`src/rtl/sum_pipe.sv`:
```
// sum_pipe: pipelined WIDTH-bit adder/subtractor. Stage k adds slice k, and a
// registered carry links one stage to the next. A valid/ready handshake stalls
// the whole pipeline as a unit.
//
// Ports:
//   clk, reset           clock, asynchronous active-high reset
//   in_valid / in_ready  input handshake (in_ready = pipeline may advance)
//   a, b, cin, sub       operands; sub=1 computes a - b - cin
//   out_valid/out_ready  output handshake
//   s, cout, ovf, zero   result, carry out (sub: 1 = no borrow),
//                        signed overflow, s == 0
//
// The latency is STAGES cycles. The bubbles are kept in the pipeline and are not collapsed.
module sum_pipe #(
    parameter int WIDTH   = 64,
    parameter int STAGE_W = 16
) (
    input  logic             clk,
    input  logic             reset,
    input  logic             in_valid,
    output logic             in_ready,
    input  logic [WIDTH-1:0] a,
    input  logic [WIDTH-1:0] b,
    input  logic             cin,
    input  logic             sub,
    output logic             out_valid,
    input  logic             out_ready,
    output logic [WIDTH-1:0] s,
    output logic             cout,
    output logic             ovf,
    output logic             zero
);
    localparam int SW_SAFE = (STAGE_W < 1) ? 1 : STAGE_W;
    localparam int STAGES  = (WIDTH / SW_SAFE < 1) ? 1 : WIDTH / SW_SAFE;
    localparam int LAST    = STAGES - 1;

    generate
        if (STAGE_W < 1 || (WIDTH % SW_SAFE) != 0 || WIDTH < SW_SAFE) begin : g_param_check
            $error("sum_pipe: WIDTH must be a non-zero multiple of STAGE_W (STAGE_W >= 1)");
        end
    endgenerate

    logic en;

    // Stage registers. a_q/b_q carry the full operands. The slices that are not yet
    // added are still in the skew and are read later. The MSBs are needed for ovf.
    logic [STAGES-1:0] vld_q;
    logic [STAGES-1:0] cy_q;
    logic [WIDTH-1:0]  a_q [STAGES];
    logic [WIDTH-1:0]  b_q [STAGES];
    logic [WIDTH-1:0]  s_q [STAGES];
    logic              ovf_q;
    logic              zero_q;

    // Values that each stage loads on en.
    logic [STAGES-1:0] vld_src;
    logic [STAGES-1:0] cy_src;
    logic [WIDTH-1:0]  a_src [STAGES];
    logic [WIDTH-1:0]  b_src [STAGES];
    logic [WIDTH-1:0]  s_src [STAGES];
    logic [WIDTH-1:0]  s_nxt [STAGES];
    logic [STAGE_W:0]  slice [STAGES];
    logic [STAGES-1:0] cy_nxt;

    assign en       = !out_valid || out_ready;
    assign in_ready = en;

    always_comb begin
        // The operands are conditioned once, at the input. The later stages see only an add.
        vld_src[0] = in_valid;
        cy_src[0]  = sub ? ~cin : cin;
        a_src[0]   = a;
        b_src[0]   = sub ? ~b : b;
        s_src[0]   = '0;
        for (int k = 1; k < STAGES; k++) begin
            vld_src[k] = vld_q[k-1];
            cy_src[k]  = cy_q[k-1];
            a_src[k]   = a_q[k-1];
            b_src[k]   = b_q[k-1];
            s_src[k]   = s_q[k-1];
        end
        for (int k = 0; k < STAGES; k++) begin
            slice[k] = {1'b0, a_src[k][k*STAGE_W +: STAGE_W]}
                     + {1'b0, b_src[k][k*STAGE_W +: STAGE_W]}
                     + {{STAGE_W{1'b0}}, cy_src[k]};
            s_nxt[k] = s_src[k];
            s_nxt[k][k*STAGE_W +: STAGE_W] = slice[k][STAGE_W-1:0];
            cy_nxt[k] = slice[k][STAGE_W];
        end
    end

    always_ff @(posedge clk or posedge reset) begin
        if (reset) begin
            vld_q  <= '0;
            cy_q   <= '0;
            ovf_q  <= 1'b0;
            zero_q <= 1'b0;
            for (int k = 0; k < STAGES; k++) begin
                a_q[k] <= '0;
                b_q[k] <= '0;
                s_q[k] <= '0;
            end
        end else if (en) begin
            vld_q <= vld_src;
            cy_q  <= cy_nxt;
            for (int k = 0; k < STAGES; k++) begin
                a_q[k] <= a_src[k];
                b_q[k] <= b_src[k];
                s_q[k] <= s_nxt[k];
            end
            // The flags are computed from the complete sum that the last stage produces.
            // They are registered with s.
            ovf_q  <= (a_src[LAST][WIDTH-1] == b_src[LAST][WIDTH-1]) &&
                      (s_nxt[LAST][WIDTH-1] != a_src[LAST][WIDTH-1]);
            zero_q <= (s_nxt[LAST] == '0);
        end
    end

    assign out_valid = vld_q[LAST];
    assign s         = s_q[LAST];
    assign cout      = cy_q[LAST];
    assign ovf       = ovf_q;
    assign zero      = zero_q;

endmodule

```
`config.mk`:
```
export PLATFORM = ihp-sg13g2
export DESIGN_NAME = sum_pipe
export DESIGN_NICKNAME = d
export VERILOG_FILES = /design/src/rtl/sum_pipe.sv
export SDC_FILE = /design/constraint.sdc
export NUM_CORES = 1
export LEC_CHECK = 0
export BUFFER_PORTS_ARGS = -buffer_cell sg13g2_buf_2
export CAP_MARGIN = 20
export CORE_ASPECT_RATIO = 1.4
export CORE_MARGIN = 20
export CORE_UTILIZATION = 55
export DETAILED_ROUTE_END_ITERATION = 16
export MAX_ROUTING_LAYER = Metal4
export PLACE_DENSITY_LB_ADDON = 0.15
export SYNTH_ARGS = -nofsm -noshare
export SYNTH_HDL_FRONTEND = slang
export SYNTH_SLANG_ARGS = --single-unit
```
`constraint.sdc`:
```
create_clock -name clk -period 14.4 [get_ports clk]
set_input_delay 0 -clock clk [delete_from_list [all_inputs] [get_ports clk]]
set_output_delay 0 -clock clk [all_outputs]
set_load 0.02 [all_outputs]
```
* Word-level counts from Yosys, hierarchy flattened *
Index checks and enable logic that the tools add are counted.

cells by class
  add/subtract/negate cells = 8
  equality and inequality tests = 2
  bitwise gates (word level) = 2
  multiplexer cells = 2
  reduce and logical (&&, ||, !) cells = 4

operator list
  kind                 count
  $add A16 B16 Y17     4
  $add A17 B1 Y17      4
  $logic_not A64 Y1    1
  $mux W64             1
  $not A64 Y64         1
  $eq A1 B1 Y1         1
  $logic_and A1 B1 Y1  1
  $logic_not A1 Y1     1
  $logic_or A1 B1 Y1   1
  $mux W1              1
  $ne A1 B1 Y1         1
  $not A1 Y1           1

storage, ports and cells
  register bits after elaboration = 554
  output and inout bits = 69

* Longest topological paths before layout *
Gate-level depths: netlist of run 1.

  word-level depth = 4
  depth in mapped cells = 20
  mapped depth without buffers = 14

* Worst setup path after synthesis of run 1 *
OpenSTA, ideal clock, no wires.

  kind = register to register
  start point = register a_q[112] in the netlist's numbering
  end point = register ovf_q (netlist: ovf)
  clock period less this slack = 2,280 ps
  library setup time = 123 ps
  arrival = 2,157 ps
  stages on the path, launching flop included = 21
  path slack = 12,120 ps
  required time = 14,277 ps
  path through = dfrbpq_1 -> buf_4 -> a21oi_1 -> or3_1 -> o21ai_1 -> buf_2 -> a22oi_1 -> nor3_2 -> a221oi_1 -> buf_2 -> a221oi_1 -> buf_2 -> a21oi_1 -> o21ai_1 -> buf_2 -> a221oi_1 -> or3_1 -> o21ai_1 -> buf_2 -> mux2_1 -> a21oi_1

between the ends
  longest elaborated chain between the ends = 4

RTL lines
  item                               RTL line  source
  from (decl)                        49        logic [WIDTH-1:0] a_q [STAGES];
  from (signal, indexed assignment)  107       a_q[k] <= a_src[k];
  $add A16 B16 Y17                   84        + {1'b0, b_src[k][k*STAGE_W +: STAGE_W]}
  $add A17 B1 Y17                    85        + {{STAGE_W{1'b0}}, cy_src[k]};
  $ne A1 B1 Y1                       114       (s_nxt[LAST][WIDTH-1] != a_src[LAST][WIDTH-1]);
  $logic_and A1 B1 Y1                113       ovf_q <= (a_src[LAST][WIDTH-1] == b_src[LAST][WIDTH-1]) &&
  to (signal assigned)               113
  to (decl)                          52        logic ovf_q;

Every way passes these cells.
A chain may end at the register's enable or synchronous reset.

* Worst setup path after layout of run 1 *
  start point = register b_q[113] in the netlist's numbering
  end point = register ovf_q (netlist: ovf)

between the ends
  longest elaborated chain between the ends = 4

RTL lines
  item                               RTL line  source
  from (decl)                        50        logic [WIDTH-1:0] b_q [STAGES];
  from (signal, indexed assignment)  108       b_q[k] <= b_src[k];
  $add A16 B16 Y17                   84
  $add A17 B1 Y17                    85
  $ne A1 B1 Y1                       114
  $logic_and A1 B1 Y1                113

Every way passes these cells.

==> results.json, run 1 <==
{
  "status": "finished, final reports clean",
  "ys_ff_latch": 362,
  "drc": 0,
  "critPathSlowestCell": "a221oi_1",
  "grt_pass1_wl_um": 90300,
  "relSlewSlack_pct": 78.3,
  "vias": 12700,
  "core-area_um2": 58500,
  "vias_per_cell": 6.17,
  "wl_per_cell_um": 28.1,
  "power_mw": 4.15,
  "ys_seq_area_share_pct": 53.9,
  "cp.buffers_inverters": 0,
  "path_class": "flip-flop to flip-flop",
  "antenna_cells": 0,
  "post-cts-setup-buffers": 0,
  "grt_util_all_layers_pct": 12.8,
  "crit_family": "compound AO/OA/AOI/OAI gates",
  "r2r-end": "ovf$_DFFE_PP0P_",
  "tns_ns": 0,
  "final_hold_viol_count": 0,
  "die_area_um2": 81300,
  "clock_latency_ns": 0.27,
  "reg2regPathDepth": 14,
  "cp-start-kind": "flip-flop",
  "min_to": "b_q[255]$_DFFE_PP0P_",
  "grt_pass1_vias": 13500,
  "synthCells": 1722,
  "yosysWarnings": 1,
  "end_kind": "flip-flop",
  "drt_iter0_drc": 552,
  "worstMarginPinSlew_ns": 0.543,
  "holdCritStartpoint": "b[63]",
  "maxCapViolCount": 0,
  "yosys.cell_types.count": 38,
  "die_h_um": 329,
  "drv_slew": 0,
  "design_area_um2": 38700,
  "finClkSkew_ns": 0.00586,
  "cts_tree": "built",
  "ant_nets": 0,
  "cts_buffer_depth": 3,
  "drv_fanout": 0,
  "antenna_found_initial": 0,
  "critPathMaxStageDelay_ns": 0.31,
  "rows": 75,
  "initial_core_util_pct": 56.3,
  "period_minus_slack_ns": 2.86,
  "whs_ns": 0.0266,
  "drive_gt1_share_pct": 13.5,
  "fmax_mhz": 349,
  "nWellTaps": 0,
  "rsz0062_at_grt": "no",
  "r2r-start": "b_q[113]$_DFFE_PP0P_",
  "hold_depth": 3,
  "portBuffers": 202,
  "hp-class": "input pin to flip-flop",
  "mostFrequentLayoutCells": "dfrbpq_1 (362), mux2_1 (242), buf_2 (202)",
  "wl_um": 57900,
  "crit_path_max_fanout": 6,
  "cts_sinks": 362,
  "fin_crit_sh_pct": 19.9,
  "avgSynthCellArea_um2": 19.1,
  "post_synth_instance_area_um2": 32900,
  "grt_max_degree": 9,
  "layout_commonest_cell": "dfrbpq_1",
  "die_x_um": 247,
  "cp_cell_sequence": "nand2_1 -> and3_1 -> o21ai_1 -> a22oi_1 -> nor3_2 -> a221oi_1 -> a221oi_1 -> a21oi_1 -> o21ai_1 -> a221oi_1 -> or3_1 -> o21ai_1 -> mux2_1 -> a21oi_1",
  "area_growth_pct": 17.5,
  "io_pins": 203,
  "cts.clk_slew.worst_paths_ns": 0.02,
  "ir_worst_vdd_mv": 1.00,
  "fin_nets": 2192,
  "place_area_um2": 34400,
  "setup_viol_count_final": 0,
  "gr-total-overflow": 0,
  "power_leakage_nw": 1550,
  "cts_root_buffer": "buf_16",
  "drt_pass1_iterations": 4,
  "hpwl_um": 44000,
  "critical_path_required_ns": 14.55,
  "r2r_setup_slack_ns": 11.54,
  "arrival_ns": 3.01,
  "syn_nets": 1856,
  "power-per-cell-area_nw_per_um2": 107,
  "cts_max_level": 3,
  "place.gp.congestion": 0.659,
  "numCtsBuffers": 55
}
cell families (layout without fill, tap and decap cells):
logic type                after synthesis  count (layout)  synth area share (%)
AOI/OAI and AO/OA                     286             286                  8.38
and+or+nand+nor                       443             443                  11.5
xor gates and xnor gates              180             180                  7.94
muxes                                 242             242                  13.3
DFF                                   362             362                  53.9
buffers and inverters                 209             546                  4.97
synthesized netlist by cell type (all sizes together):
master,n,area (µm²)
nand3b,2,25.4
nor3,20,218
or2,26,238
xnor2,141,2050
inv,29,165
buf,180,1470
a22oi,20,217
or3,9,116
xor2,39,566
o21ai,148,1340
or4,2,29.0
nand4,16,174
a21oi,95,878
and2,25,227
and3,6,76.2
nand3,19,172
nand2,157,1140
nor4,21,261
nor2b,12,109
nand2b,30,272
a21o,8,103
mux2,242,4390
dfrbpq,362,17700
nor2,96,700
a221oi,15,218
and4,2,29.0
where the power goes:
group	internal (mW)	switching, mW	total, mW
clock network	0.585	0.290	0.876
registers	1.97	0.223	2.19
logic	0.559	0.530	1.09
total	3.11	1.04	4.15
metrics by stage:
stage | cells | setup WS, ns | utilization [%]
floorplan | 1722 | 8.10 | -
global placement | 1903 | 11.74 | 58.8
detailed placement | 1903 | 11.61 | 58.8
CTS | 2059 | 11.60 | 66.1
global route | 2059 | 11.30 | 66.1
finish | 2059 | 11.54 | 66.1
layout make-up:
class	instances	area (µm²)
Fill cell	2676	19800
Sequential cell	362	17700
Multi-Input combinational cell	1151	13500
Timing Repair Buffer	459	4590
Clock buffer	58	2630
Inverter	29	165
flip-flops by register name, summed over array words and instances, names as in the netlist:
signal  cells
s          64
b_q        96
vld_q       4
a_q        96
ovf         1
s_nxt      96
zero        1
cy_q        4
per-layer routing:
layer | vias up | GRT usage, % | routed length [µm]
Metal4 | 0 | 0 | 717
Metal2 | 5771 | 24.0 | 32600
Metal3 | 143 | 14.1 | 24600
Metal5 | - | - | 0
Metal1 | 6784 | - | -
worst max path at each step:
stage                         startpoint                   end  slack [ns]  cells past startpoint
finish              b_q[113]$_DFFE_PP0P_       ovf$_DFFE_PP0P_       11.54                     14
global route        b_q[113]$_DFFE_PP0P_     s[63]$_DFFE_PP0P_       11.30                     14
CTS                 b_q[113]$_DFFE_PP0P_       ovf$_DFFE_PP0P_       11.60                     14
detailed placement  b_q[113]$_DFFE_PP0P_       ovf$_DFFE_PP0P_       11.61                     14
global placement    a_q[115]$_DFFE_PP0P_       ovf$_DFFE_PP0P_       11.74                     14
floorplan                          reset  a_q[112]$_DFFE_PP0P_        8.10                      1
tightest hold or removal path, delay by kind of cell:
kind	cells	cell delay, ns
AO/OA/AOI/OAI	1	0.06
XOR/XNOR	1	0.11
buffers and inverters	1	0.09
timing repair:
item	4_1_cts	5_1_grt
gates resized for setup	0	0
hold endpoints to repair	97	0
hold buffers	98	0
Note: power is estimated with default switching activity, not from simulation.
==> inputs of run 2 (changes only) <==
CORE_UTILIZATION = 53   (was 55)
clock period = 2.45 ns   (was 14.4 ns; I/O delays follow)
==> results.json, run 2 (same netlist as run 1, synthesis figures left out) <==
{
  "path_class": "flip-flop to flip-flop",
  "top_layer": "Metal4",
  "crit_start": "b_q[113]$_DFFE_PP0P_",
  "relSlewSlack_pct": 84.4,
  "r2r-end": "cy_q[3]$_DFFE_PP0P_",
  "gr-total-overflow": 0,
  "maxCapViolCount": 0,
  "critical_path_required_ns": 2.58,
  "drt_pass1_iterations": 5,
  "ir_worst_vdd_mv": 13.5,
  "place.gp.congestion": 0.649,
  "die_h_um": 335,
  "vias": 12800,
  "fin_crit_sh_pct": 100,
  "numCtsBuffers": 55,
  "cts_tree": "built",
  "wl_metal4_um": 1430,
  "swShare_pct": 24.9,
  "hpwl_um": 44100,
  "fin_nets": 2226,
  "period_minus_slack_ns": 2.46,
  "portBuffers": 202,
  "combPwrFrac_pct": 26.9,
  "drc": 0,
  "crit_path_max_fanout": 4,
  "initial_core_util_pct": 53.8,
  "cp-start-kind": "flip-flop",
  "drt_iter0_drc": 618,
  "violations": "negative setup slack",
  "cp.buffers_inverters": 4,
  "layout_commonest_cell": "dfrbpq_1",
  "p_int_mw": 18.4,
  "nWellTaps": 0,
  "wl_metal3_um": 23700,
  "area_growth_pct": 18.5,
  "grt_max_degree": 9,
  "r2r-start": "b_q[113]$_DFFE_PP0P_",
  "cts_root_buffer": "buf_16",
  "drv_slew": 0,
  "fin_ws_ns": -0.00962,
  "drive_gt1_share_pct": 14.2,
  "rows": 77,
  "reg2regPathDepth": 18,
  "arrival_ns": 2.59,
  "drv_fanout": 0,
  "mostFrequentLayoutCells": "dfrbpq_1 (358), mux2_1 (242), buf_2 (210)",
  "critPathMaxStageDelay_ns": 0.23,
  "final_hold_viol_count": 0,
  "power_leakage_nw": 1700,
  "end_kind": "flip-flop",
  "netSwitchingPower_mw": 6.12,
  "whs_ns": 0.0553,
  "grt_pass1_wl_um": 89300,
  "wl_um": 57200,
  "die_x_um": 251,
  "antenna_found_initial": 0,
  "crit_family": "compound AO/OA/AOI/OAI gates",
  "io_pins": 203,
  "cts_sinks": 362,
  "grt_pass1_vias": 13400,
  "clock_latency_ns": 0.27,
  "hp-class": "input pin to flip-flop",
  "die_area_um2": 83900,
  "cp_common_cell": "o21ai_1",
  "rsz0062_at_grt": "yes",
  "setup_viol_count_final": 1,
  "status": "complete, but fails checks",
  "r2r_setup_slack_ns": -0.01,
  "drt-metal2-wl_um": 32000,
  "core-area_um2": 61200,
  "vias_per_cell": 6.11,
  "critPathSlowestCell": "a221oi_1",
  "cp_cell_sequence": "buf_8 -> nor2_2 -> or3_1 -> o21ai_1 -> buf_2 -> a22oi_1 -> nor3_2 -> a221oi_1 -> a221oi_1 -> a21oi_1 -> o21ai_1 -> a221oi_1 -> or3_1 -> o21ai_1 -> buf_2 -> buf_1 -> o21ai_1 -> o21ai_1",
  "power-per-cell-area_nw_per_um2": 630,
  "cts_buffer_depth": 3,
  "holdCritStartpoint": "a[14]",
  "pwr-share-clk_pct": 20.8,
  "hold_depth": 4,
  "cts_max_level": 3,
  "tns_ns": -0.00962,
  "power_frac_seq_pct": 52.3,
  "finClkSkew_ns": 0.00792,
  "antenna_cells": 0,
  "min_to": "cy_q[0]$_DFFE_PP0P_",
  "fmax_mhz": 407,
  "worstMarginPinSlew_ns": 0.391,
  "cts.clk_slew.worst_paths_ns": 0.02,
  "grt_util_all_layers_pct": 12.3,
  "ant_nets": 0,
  "fill_cells": 2875,
  "wl_per_cell_um": 27.3
}
-- run 2: power groups by stage --
stage | Combinational, mW | Sequential [mW] | Clock (mW)
global placement | 6.24 | 12.9 | 0
floorplan | 5.05 | 12.5 | 0
CTS | 6.56 | 12.9 | 5.17
global route | 7.28 | 13.1 | 5.37
detailed placement | 6.38 | 12.9 | 0
finish | 6.60 | 12.8 | 5.11
-- run 2: worst min-delay path: cells and delay by family --
kind,cells,cell delay [ns]
AOI/OAI and AO/OA,2,0.15
and+or+nand+nor,1,0.04
buffers and inverters,1,0.09
-- run 2: final cells by class --
class | instances | area (µm²) | share of cell area [%]
clock buffers | 58 | 2630 | 6.75
repair buffers | 493 | 4880 | 12.5
flip-flops and latches | 362 | 17700 | 45.5
multi-input cells | 1151 | 13600 | 34.8
inverters | 29 | 171 | 0.437
-- run 2: worst max path at each step --
stage,end,slack [ns],cells after the start
2_1_floorplan,ovf$_DFFE_PP0P_,0.17,20
3_3_place_gp,ovf$_DFFE_PP0P_,-0.002,14
3_5_place_dp,ovf$_DFFE_PP0P_,-0.14,14
4_1_cts,cy_q[3]$_DFFE_PP0P_,0.0004,17
5_1_grt,cy_q[3]$_DFFE_PP0P_,-0.21,18
6_report,cy_q[3]$_DFFE_PP0P_,-0.01,18
-- run 2: per-stage QoR --
stage                     utilization (%)  setup WS, ns  instance area [µm²]  power [mW]  cells
after floorplan                         -         0.170                32900        17.6   1722
after global placement               56.6      -0.00190                34600        19.1   1926
after detailed placement             56.6        -0.141                34600        19.3   1926
after CTS                            63.5      0.000400                38900        24.6   2086
after global routing                 63.7        -0.211                39000        25.8   2093
final                                63.7      -0.00962                39000        24.6   2093
-- run 2: timing repair --
action / 4_1_cts / 5_1_grt
hold buffers: 98 / 0
setup buffers: 4 / 7
pin swaps: 7 / 13
setup endpoints to repair: 4 / 9
hold endpoints to repair: 98 / 0
resized for setup: 1 / 10
-- run 2: per-layer routing --
layer | vias to the layer above | track usage (%)
Metal5 | - | -
Metal2 | 5721 | 23.2
Metal3 | 204 | 13.2
Metal4 | 0 | 0.113
Metal1 | 6862 | -
